`src/rtl/oam_dma_engine.sv`:
```
// OAM DMA engine: copies one LEN-byte source page into the OAM, starting at a latched
// destination index, while holding the CPU stalled.
module oam_dma_engine #(
   parameter int                ADDR_W    = 16,
   parameter int                DATA_W    = 8,
   parameter int                LEN       = 256,
   parameter logic [ADDR_W-1:0] TRIG_ADDR = 16'h4014,
   parameter bit                ALIGN_EN  = 1'b1
) (
   input  logic                   CLK,
   input  logic                   RESET_n,
   input  logic                   ENABLE,
   input  logic [ADDR_W-1:0]      CPU_ADDR,
   input  logic [DATA_W-1:0]      CPU_DATA,
   input  logic                   CPU_RW_n,
   input  logic [$clog2(LEN)-1:0] DEST_BASE,
   input  logic                   ABORT,
   output logic                   CPU_HALT,
   output logic [ADDR_W-1:0]      DMA_ADDR,
   output logic                   DMA_RDEN,
   input  logic [DATA_W-1:0]      DMA_RDATA,
   output logic                   DMA_WRITE,
   output logic [$clog2(LEN)-1:0] DMA_WADDR,
   output logic [DATA_W-1:0]      DMA_WDATA,
   output logic                   DMA_ACTIVE,
   output logic                   DMA_DONE
);

   localparam int IDX_W  = $clog2(LEN);
   localparam int PAGE_W = ADDR_W - IDX_W;
   localparam logic [IDX_W-1:0] IDX_LAST = IDX_W'(LEN - 1);
   localparam logic [IDX_W-1:0] IDX_ONE  = IDX_W'(1);

   typedef enum logic [2:0] {
      ST_IDLE  = 3'd0,
      ST_HALT  = 3'd1,
      ST_ALIGN = 3'd2,
      ST_READ  = 3'd3,
      ST_WRITE = 3'd4
   } state_t;

   state_t              state_r;
   logic                parity_r;
   logic [PAGE_W-1:0]   page_r;
   logic [IDX_W-1:0]    base_r;
   logic [IDX_W-1:0]    idx_r;

   logic                trigger_s;
   logic                last_s;
   logic [PAGE_W-1:0]   page_in_s;

   logic                busy_s;
   logic                rden_s;
   logic [ADDR_W-1:0]   addr_s;
   logic                write_s;
   logic [IDX_W-1:0]    waddr_s;
   logic [DATA_W-1:0]   wdata_s;
   logic                done_s;

   // The CPU's odd/even bus cycle marker simply flips on every enabled tick.
   function automatic logic parity_next(input logic cur);
      return ~cur;
   endfunction

   // Page number is the CPU data byte fitted to the page field width.
   generate
      if (DATA_W >= PAGE_W) begin : g_page_trunc
         assign page_in_s = CPU_DATA[PAGE_W-1:0];
      end else begin : g_page_zext
         assign page_in_s = {{(PAGE_W-DATA_W){1'b0}}, CPU_DATA};
      end
   endgenerate

   // Trigger decode and last-byte detect.
   always_comb begin
      trigger_s = 1'b0;
      last_s    = 1'b0;
      if ((state_r == ST_IDLE) && !CPU_RW_n && (CPU_ADDR == TRIG_ADDR)) begin
         trigger_s = 1'b1;
      end else begin
         trigger_s = 1'b0;
      end
      if (idx_r == IDX_LAST) begin
         last_s = 1'b1;
      end else begin
         last_s = 1'b0;
      end
   end

   // Transfer FSM with parity, page, base and index; everything holds while ENABLE is low.
   always_ff @(posedge CLK or negedge RESET_n) begin
      if (!RESET_n) begin
         state_r  <= ST_IDLE;
         parity_r <= 1'b0;
         page_r   <= {PAGE_W{1'b0}};
         base_r   <= {IDX_W{1'b0}};
         idx_r    <= {IDX_W{1'b0}};
      end else if (ENABLE) begin
         parity_r <= parity_next(parity_r);
         case (state_r)
            ST_IDLE: begin
               // ABORT has no meaning here, so a coincident trigger always wins.
               if (trigger_s) begin
                  page_r  <= page_in_s;
                  base_r  <= DEST_BASE;
                  idx_r   <= {IDX_W{1'b0}};
                  state_r <= ST_HALT;
               end else begin
                  state_r <= ST_IDLE;
               end
            end
            ST_HALT: begin
               if (ABORT) begin
                  state_r <= ST_IDLE;
               end else if (ALIGN_EN && parity_r) begin
                  state_r <= ST_ALIGN;
               end else begin
                  state_r <= ST_READ;
               end
            end
            ST_ALIGN: begin
               if (ABORT) begin
                  state_r <= ST_IDLE;
               end else begin
                  state_r <= ST_READ;
               end
            end
            ST_READ: begin
               if (ABORT) begin
                  state_r <= ST_IDLE;
               end else begin
                  state_r <= ST_WRITE;
               end
            end
            ST_WRITE: begin
               // The write strobed this cycle lands regardless; only the follow-on is cancelled.
               if (ABORT || last_s) begin
                  state_r <= ST_IDLE;
               end else begin
                  idx_r   <= idx_r + IDX_ONE;
                  state_r <= ST_READ;
               end
            end
            default: begin
               state_r <= ST_IDLE;
            end
         endcase
      end
   end

   // Moore output decode from the registered state; strobes are masked on idle ticks.
   always_comb begin
      busy_s  = 1'b0;
      rden_s  = 1'b0;
      addr_s  = {ADDR_W{1'b0}};
      write_s = 1'b0;
      waddr_s = {IDX_W{1'b0}};
      wdata_s = {DATA_W{1'b0}};
      done_s  = 1'b0;
      case (state_r)
         ST_IDLE: begin
            busy_s = 1'b0;
         end
         ST_HALT, ST_ALIGN: begin
            busy_s = 1'b1;
         end
         ST_READ: begin
            busy_s = 1'b1;
            rden_s = ENABLE;
            addr_s = {page_r, idx_r};
         end
         ST_WRITE: begin
            busy_s  = 1'b1;
            write_s = ENABLE;
            waddr_s = base_r + idx_r;
            wdata_s = DMA_RDATA;
            done_s  = ENABLE & last_s & ~ABORT;
         end
         default: begin
            busy_s = 1'b0;
         end
      endcase
   end

   assign CPU_HALT   = busy_s;
   assign DMA_ACTIVE = busy_s;
   assign DMA_RDEN   = rden_s;
   assign DMA_ADDR   = addr_s;
   assign DMA_WRITE  = write_s;
   assign DMA_WADDR  = waddr_s;
   assign DMA_WDATA  = wdata_s;
   assign DMA_DONE   = done_s;

endmodule

```
`config.mk`:
```
export PLATFORM = ihp-sg13g2
export DESIGN_NAME = oam_dma_engine
export DESIGN_NICKNAME = d
export VERILOG_FILES = /design/src/rtl/oam_dma_engine.sv
export SDC_FILE = /design/constraint.sdc
export NUM_CORES = 1
export LEC_CHECK = 0
export BUFFER_PORTS_ARGS = -buffer_cell sg13g2_buf_2
export CAP_MARGIN = 20
export CORE_AREA = 20 20 142 121
export DETAILED_ROUTE_END_ITERATION = 7
export DIE_AREA = 0 0 162 141
export PLACE_DENSITY = 0.53
export SETUP_SLACK_MARGIN = 0.5
export SYNTH_ARGS = -nofsm -noshare
export SYNTH_HDL_FRONTEND = slang
export SYNTH_SLANG_ARGS = --single-unit
export TNS_END_PERCENT = 50
```
`constraint.sdc`:
```
create_clock -name CLK -period 1.22 [get_ports CLK]
set_input_delay 0.122 -clock CLK [delete_from_list [all_inputs] [get_ports CLK]]
set_output_delay 0.122 -clock CLK [all_outputs]
set_load 0.05 [all_outputs]
```
==> impl_metrics.toml, run 1 <==
[grt]
antenna_found_initial = 0
grt_max_degree = 9
grtUsageTotal_pct = 5.40
gr-total-overflow = 0
grt_pass1_wl_um = 13800
grt_pass1_vias = 1993

[layout]
final_cells = 347
drive_above_1_share_pct = 42.4
antenna_cells = 0
nets = 392
fin_util_pct = 43.7
register_area_um2 = 1390
nFillCells = 755
multi_input_area_um2 = 1920
stdcell_area_um2 = 5220
syn2layout_area_growth_pct = 56.0

[timing]
fin_crit_sh_pct = 110
holdWs_ns = 0.108
clock.fmax_mhz = 747
hold_violations = 0
rsz0062_at_grt = "true"
period_needed_ns = 1.34
finalSetupViolCount = 5
slew_violations = 0
worst_slew_pin_slew_ns = 0.249
drv_fanout = 0
finClkSkew_ns = 0.00205
setup_slack_ns = -0.119
relSlewSlack_pct = 90.1

[critical_path]
cpMostUsedCell = "buf_1"
crit_path_start = "idx_r[1]"
crit_arrival_ns = 1.22
crit_type = "register to output port"
r2r_start = "idx_r[1]"
slowest_delay_ns = 0.20
cp-start-kind = "register"
critPathRequiredTime_ns = 1.10
path_max_fanout = 3
cp_slowest_cell = "dfrbpq_2"
path_cells = "a22oi_1, buf_1, buf_1, nor3_2, a221oi_1, or3_1, a21oi_2, buf_8"
worst_setup_path_end_kind = "output port"

[synth]
synth_area_leader_cell = "dfrbpq_1"
yosys_warnings = 1
yosys-top-cells-area = "dfrbpq_1 (41%), mux2_1 (9.2%), and2_1 (7.6%), nor2_1 (4.8%), a21oi_1 (3.8%)"
synth.top_cell.area_share_pct = 41.0
synth_area_um2 = 3350
synthCells = 220
avgSynthCellArea_um2 = 15.2
synth.distinct_cells = 29
syn_nets = 265
yosysSeqAreaShare_pct = 41.0
ys_seq_elements = 28

[placed_design]
dp_cells = 317
portBuffers = 81
gp_congestion = 0.514
place_hpwl_um = 7130
placed_cell_area_um2 = 4260
dpl_worst_slack_ns = 0.0148

[die]
fp.coreArea_um2 = 11900
dieArea_um2 = 22800
die_h_um = 141
row_count = 26
taps = 0
start_util_pct = 28.0
die_x_um = 162
num_io_pins = 82

[clock_tree]
cts_buffer_depth = 2
cts_made_buffers = 5
clkTransAtPathRegs_ns = 0.05
cts_htree_levels = 2
cts_root_buffer = "buf_4"
holdBufCountCts = 0
cts.sinks = 28
cts_tree = "done"
clock_latency_ns = 0.20

[pwr]
powerDensity_nw_per_um2 = 496
p_sw_w = 0.000693
cellLeakagePower_nw = 460
share_seq_of_total_power_pct = 57.1
p_clk_share_pct = 14.0
p_comb_share_pct = 28.8
p_sw_share_pct = 26.8
power.internal_w = 0.00190
vdd_drop_max_mv = 6.45

[route]
vias_per_cell = 5.52
totalWireLength_um = 9330
postRouteAntennaNets = 0
drt_iter0_drc = 52
drc = 0
dr.pass1.iters = 4
routedWlPerCell_um = 26.9
vias = 1917

[hold_path]
worstHoldStart = "ENABLE"
hold_path.class = "input port to register"

[job]
max_cap_viol_count = 0

[outcome]
violations = "negative setup slack"
status = "finished with violations"
-- stage by stage --
| step | total power, W | TNS [ns] |
|---|---|---|
| 2_1_floorplan | 0.00189 | 0 |
| 3_3_place_gp | 0.00209 | 0 |
| 3_5_place_dp | 0.00210 | 0 |
| 4_1_cts | 0.00258 | -0.447 |
| 5_1_grt | 0.00270 | -0.946 |
| 6_report | 0.00259 | -0.404 |
-- final timing paths --
check / depth (start not counted) / endpoint / slack [ns]
worst max-delay path: 8 / DMA_WADDR[4] / -0.12
worst min-delay path: 2 / parity_r / 0.11
worst max register to register: 6 / idx_r[7] / 0.04
worst min register to register: 1 / parity_r / 0.28
max in group asynchronous: 2 / idx_r[7] / 0.75
min in group asynchronous: 1 / page_r[1] / 0.15
-- power by group through the flow --
stage	clock network (W)	registers, W	logic (W)
5_1_grt	0.000402	0.00149	0.000805
3_5_place_dp	0	0.00150	0.000597
6_report	0.000363	0.00148	0.000747
2_1_floorplan	0	0.00149	0.000403
3_3_place_gp	0	0.00150	0.000595
4_1_cts	0.000375	0.00148	0.000727
-- flip-flops by register name (all words and copies together), names as in the netlist --
name      flops
parity_r      1
state_r       3
idx_r         8
base_r        8
page_r        8
-- final cells by class --
type	count	share of cell area (%)
Timing Repair Buffer	129	33.0
Clock buffer	7	1.67
Sequential cell	28	26.6
Inverter	15	1.95
Multi-Input combinational cell	168	36.8
-- worst max-delay path: cells and delay by family (launching register included) --
| family | cells | cell delay [ns] |
|---|---|---|
| buf+inv | 3 | 0.28 |
| compound gates | 3 | 0.27 |
| simple gates | 2 | 0.27 |
| flops | 1 | 0.20 |
-- cell usage in the layout (no fill, tap or decap), types with 7 or more instances in the layout --
cell	count
mux2_1	17
a21oi_2	8
and2_2	8
buf_8	38
inv_1	12
xnor2_1	7
nand2_1	10
and2_1	20
buf_1	37
nor2_2	14
a21oi_1	7
o21ai_1	14
buf_2	50
dfrbpq_1	20
dfrbpq_2	8
nor3_1	7
buf_4	10
nor2_1	8
-- Yosys cell counts --
library cell / number
a21o_1: 1
a21oi_1: 14
a21oi_2: 1
a221oi_1: 4
a22oi_1: 4
and2_1: 28
and3_1: 1
and4_1: 2
buf_1: 6
buf_4: 1
buf_8: 2
dfrbpq_1: 28
inv_1: 15
mux2_1: 17
nand2_1: 13
nand2b_1: 2
nand3_1: 5
nand4_1: 2
nor2_1: 22
nor2b_1: 1
nor3_1: 10
nor4_1: 6
nor4_2: 1
o21ai_1: 14
or2_1: 2
or3_1: 3
or4_1: 2
xnor2_1: 7
xor2_1: 6
-- metal layers --
layer | wire length (um) | global-route usage [%] | vias up
Metal5 | 0 | 0 | -
Metal4 | 58 | 0 | 0
Metal3 | 3750 | 8.24 | 20
Metal2 | 5520 | 14.1 | 860
Metal1 | - | - | 1037
-- what timing repair did --
| item | CTS | global route |
|---|---|---|
| pin swaps | 37 | 32 |
| setup endpoints to repair | 64 | 64 |
| setup buffers | 16 | 7 |
| gates resized for setup | 84 | 22 |
-- cells by family (layout without fill, tap and decap cells) --
kind of cell              count (synthesis)  after routing  synth area share [%]
buffers and inverters                    24            151                  5.59
xor gates and xnor gates                 13             13                  5.64
muxes                                    17             17                  9.22
and+or+nand+nor                         100            100                  27.1
DFF                                      28             28                  41.0
AOI/OAI and AO/OA                        38             38                  11.4
Power figures use the tool's default switching activity.
==> run 2: changes to the inputs <==
HOLD_SLACK_MARGIN = 0.15   (was unset)
PLACE_DENSITY = 0.55   (was 0.53)
clock period = 1.2 ns   (was 1.22 ns; I/O delays follow)
==> run 2 against run 1 <==
  * The flow still finishes with violations (negative setup slack)
  * Flip-flop and latch count unchanged
  * Clock power about the same
  * Register-to-register slack worse by 0.04 ns
==> impl_metrics.toml, run 2 (synthesis gave the netlist of run 1 again) <==
[outcome]
status = "finished with violations"
violations = "negative setup slack"

[route]
drc = 0
postRouteAntennaNets = 0
routedWlPerCell_um = 24.7
totalWireLength_um = 9280
wl_metal2_um = 5580
route.top_layer_used = "Metal4"
routed-wl-metal3_um = 3650
wl_metal4_um = 55
vias_per_cell = 5.28
vias = 1987
dr.pass1.iters = 4
drt_iter0_drc = 79

[critical_path]
cp-start-kind = "register"
worst_setup_path_end_kind = "output port"
r2r_slack_ns = 0
r2r_start = "state_r[0]"
crit_path_start = "base_r[1]"
reg2reg_to = "page_r[7]"
crit_type = "register to output port"
worstSetupEndpoint = "DMA_WADDR[4]"
critPathRequiredTime_ns = 1.08
reg2regPathDepth = 6
path_max_fanout = 4
crit_arrival_ns = 1.25

[placed_design]
place_hpwl_um = 7180
gp_congestion = 0.506
dp_cells = 323
dpl_worst_slack_ns = -0.0299
portBuffers = 81

[pwr]
p_sw_share_pct = 26.0
p_sw_w = 0.000706
power_w = 0.00271
share_seq_of_total_power_pct = 55.1
cellLeakagePower_nw = 445
power.internal_w = 0.00201
p_clk_share_pct = 13.3
p_comb_share_pct = 31.6
powerDensity_nw_per_um2 = 470
vdd_drop_max_mv = 6.16

[clock_tree]
cts_htree_levels = 2
cts_made_buffers = 5
clkTransAtPathRegs_ns = 0.05
cts.sinks = 28
cts_buffer_depth = 2
clock_latency_ns = 0.19
cts_tree = "done"
cts_root_buffer = "buf_4"

[timing]
worst_slew_pin_slew_ns = 0.214
finalSetupViolCount = 8
slew_violations = 0
relSlewSlack_pct = 91.5
finClkSkew_ns = 0.00371
period_needed_ns = 1.37
clock.fmax_mhz = 731
setup_slack_ns = -0.167
rsz0062_at_grt = "true"
fin_crit_sh_pct = 114
hold_violations = 0
drv_fanout = 0

[layout]
drive_above_1_share_pct = 40.2
syn2layout_area_growth_pct = 72.6
reg_top3 = "base_r: 8 flops, idx_r: 8 flops, page_r: 8 flops"
mostFrequentLayoutCells = "buf_2 (51), buf_8 (45), buf_1 (38)"
final_common_cell = "buf_2"
antenna_cells = 0
final_cells = 376
nets = 421

[grt]
grtUsageTotal_pct = 5.46
grt_max_degree = 9
grt_pass1_vias = 2166
antenna_found_initial = 0
gr-total-overflow = 0
grt_pass1_wl_um = 14200

[die]
die_x_um = 162
taps = 0
num_io_pins = 82
die_h_um = 141
row_count = 26
start_util_pct = 28.0
dieArea_um2 = 22800
fp.coreArea_um2 = 11900

[hold_path]
hold_path.class = "input port to register"

[job]
max_cap_viol_count = 0
-- run 2: cell types whose count changed in the layout (fill, tap and decap cells not counted), moves of 2 or more --
cell / delta
dlygate4sd3_1: +18
buf_8: +7
a21oi_1: +4
a21oi_2: -4
and2_1: +2
and2_2: -2
buf_16: +2
nor4_1: -2
nor4_2: +2
-- run 2: what timing repair did --
item                       4_1_cts  5_1_grt
gates resized for setup         96       15
setup endpoints to repair       64       64
hold buffers                    18        0
pin swaps                       31       16
hold endpoints to repair        19        0
setup buffers                   21        7
-- run 2: worst max-delay path, stage by stage (launching register included) --
cell and delay, ns:
dfrbpq_2 0.20, a22oi_1 0.16, buf_1 0.11, o21ai_1 0.07
a221oi_1 0.20, o21ai_1 0.12, a21oi_2 0.10, buf_8 0.10
-- run 2: how the worst min path moves through the flow --
stage	start	to	slack, ns	cells past startpoint
floorplan	ENABLE	parity_r	0.19	1
global placement	parity_r	parity_r	0.27	1
detailed placement	parity_r	parity_r	0.27	1
CTS	ABORT	state_r[1]	0.22	4
global route	ABORT	state_r[1]	0.25	4
finish	ABORT	state_r[1]	0.22	4
-- run 2: final cells by class --
cell class | count | area [um2]
timing repair buffer | 158 | 2290
multi-input combinational | 168 | 1910
clock buffer | 7 | 87.1
sequential | 28 | 1390
fill | 702 | 6160
inverter | 15 | 105
-- run 2: through the flow --
stage | setup TNS [ns] | util (%) | area, um2 | hold slack [ns]
6_report | -0.792 | 48.4 | 5770 | 0.220
5_1_grt | -2.61 | 48.4 | 5770 | 0.251
4_1_cts | -0.676 | 46.9 | 5590 | 0.221
3_5_place_dp | -0.187 | 36.2 | 4320 | 0.270
3_3_place_gp | 0 | 36.2 | 4320 | 0.272
2_1_floorplan | 0 | - | 3490 | 0.193
-- run 2: power groups by stage --
stage / Clock [W] / Sequential [W] / Combinational, W
6_report: 0.000361 / 0.00150 / 0.000857
5_1_grt: 0.000400 / 0.00151 / 0.000925
4_1_cts: 0.000371 / 0.00149 / 0.000839
3_5_place_dp: 0 / 0.00151 / 0.000637
3_3_place_gp: 0 / 0.00151 / 0.000632
2_1_floorplan: 0 / 0.00151 / 0.000410
-- run 2: routing by layer --
| metal | global-route usage, % | vias up |
|---|---|---|
| Metal1 | - | 1094 |
| Metal4 | 0 | 0 |
| Metal5 | 0 | - |
| Metal2 | 14.6 | 877 |
| Metal3 | 8.10 | 16 |
==> run 3: changes to the inputs <==
CORE_AREA = 18 18 140 119   (was 20 20 142 121)
DIE_AREA = 0 0 158 137   (was 0 0 162 141)
PLACE_DENSITY = 0.53   (was 0.55)
clock period = 1.5 ns   (was 1.2 ns; I/O delays follow)
==> run 3 against run 2 <==
  * The flow now finishes without violations
  * Register-to-register slack improved by 0.27 ns
  * Non-clock buffer count rose by 2
  * Via count grew 4.4%
  * Clock skew shrank 0.0010 ns
  * Critical path depth decreased by 1
  * Critical endpoint is now DMA_WADDR[6]
==> impl_metrics.toml, run 3 (synthesis gave the netlist of run 1 again) <==
[outcome]
status = "finished clean"

[critical_path]
cp-start-kind = "register"
path_cells = "or2_1, o21ai_1, a221oi_1, or3_1, a21oi_2, buf_8"
crit_family = "compound AO/OA/AOI/OAI gates"
crit_arrival_ns = 1.20
crit_buf_inv = 1
path_max_fanout = 8
worst_setup_path_end_kind = "output port"
crit_type = "register to output port"
critPathRequiredTime_ns = 1.35
cp_slowest_cell = "dfrbpq_2"
slowest_delay_ns = 0.23

[grt]
grt_pass1_wl_um = 14000
gr-total-overflow = 0
grtUsageTotal_pct = 5.67
grt_pass1_vias = 2114
antenna_found_initial = 0
grt_max_degree = 9

[layout]
syn2layout_area_growth_pct = 68.1
reg_top3 = "base_r: 8 flops, idx_r: 8 flops, page_r: 8 flops"
drive_above_1_share_pct = 40.5
antenna_cells = 0
mostFrequentLayoutCells = "buf_2 (60), buf_1 (45), buf_8 (37)"
nets = 423
final_common_cell = "buf_2"
stdcell_area_um2 = 5620

[placed_design]
place_hpwl_um = 6820
dpl_worst_slack_ns = 0.147
gp_congestion = 0.488
portBuffers = 81
placed_cell_area_um2 = 4120

[route]
drc = 0
totalWireLength_um = 9390
dr.pass1.iters = 4
wl_metal4_um = 354
routed-wl-metal3_um = 4030
drt_iter0_drc = 97
routedWlPerCell_um = 24.8
wl_metal2_um = 5010
postRouteAntennaNets = 0
vias_per_cell = 5.49
vias = 2074

[die]
die_h_um = 137
dieArea_um2 = 21600
num_io_pins = 82
die_x_um = 158
taps = 0
row_count = 26
start_util_pct = 28.0
fp.coreArea_um2 = 11900

[timing]
period_needed_ns = 1.35
worst_slew_pin_slew_ns = 0.247
hold_violations = 0
fin_crit_sh_pct = 90.0
finClkSkew_ns = 0.00268
relSlewSlack_pct = 90.1
rsz0062_at_grt = "true"
drv_fanout = 0
finalSetupViolCount = 0
setup_slack_ns = 0.150
finalSetupTns_ns = 0
clock.fmax_mhz = 740
slew_violations = 0

[pwr]
power.internal_w = 0.00162
p_comb_share_pct = 32.2
powerDensity_nw_per_um2 = 394
share_seq_of_total_power_pct = 54.1
p_sw_share_pct = 26.9
cellLeakagePower_nw = 447
p_clk_share_pct = 13.7
p_sw_w = 0.000597
vdd_drop_max_mv = 7.80

[clock_tree]
clock_latency_ns = 0.20
cts_made_buffers = 5
cts_root_buffer = "buf_4"
cts_buffer_depth = 2
cts.sinks = 28
cts_tree = "done"
clkTransAtPathRegs_ns = 0.05
cts_htree_levels = 2

[hold_path]
hold_path.class = "input port to asynchronous set/reset pin"

[job]
max_cap_viol_count = 0
## run 3: cell count changes in the layout (fill, tap and decap cells not counted), moves of 3 or more
| cell | change |
|---|---|
| buf_4 | -4 |
| buf_8 | -8 |
| buf_2 | +9 |
| a21oi_1 | -3 |
| buf_1 | +7 |
| a21oi_2 | +3 |
## run 3: path summary, 6_finish.rpt
kind                       cells after the start      endpoint  startpoint  slack [ns]
min in group CLK                               3    state_r[2]      ENABLE        0.26
max in group asynchronous                      2      idx_r[2]     RESET_n        0.99
min reg2reg                                    1      parity_r    parity_r        0.29
min                                            1     base_r[4]     RESET_n        0.19
max reg2reg                                   14    state_r[1]  state_r[0]        0.27
max                                            6  DMA_WADDR[6]    idx_r[3]        0.15
## run 3: per-layer routing
| layer | part of all wire [%] | track usage (%) | up-vias |
|---|---|---|---|
| Metal4 | 3.8 | 0 | 0 |
| Metal3 | 43 | 8.74 | 56 |
| Metal2 | 53 | 14.5 | 920 |
| Metal5 | 0 | 0 | - |
| Metal1 | - | - | 1098 |
## run 3: timing repair
item	4_1_cts	5_1_grt
resized for setup	94	29
pin swaps	28	18
hold endpoints to repair	18	0
hold buffers	17	0
endpoints found under the setup margin	62	63
setup buffers	35	15
## run 3: power groups by stage
stage / clock network (W) / logic [W] / registers [W]
2_1_floorplan: 0 / 0.000317 / 0.00120
3_5_place_dp: 0 / 0.000430 / 0.00123
3_3_place_gp: 0 / 0.000432 / 0.00123
6_report: 0.000304 / 0.000714 / 0.00120
5_1_grt: 0.000337 / 0.000774 / 0.00121
4_1_cts: 0.000308 / 0.000625 / 0.00120
## run 3: cell type report
cell class,count,area (um2)
fill,718,6310
timing repair buffer,160,2110
multi-input combinational,168,1940
sequential,28,1390
inverter,15,98.0
clock buffer,7,87.1
## run 3: metrics by stage
step	util, %	power (W)	std cells	hold slack (ns)
finish	47.1	0.00222	378	0.188
global route	47.1	0.00232	378	0.174
detailed placement	34.5	0.00167	304	0.265
floorplan	-	0.00152	220	0.223
global placement	34.5	0.00167	304	0.270
CTS	44.5	0.00213	363	0.181
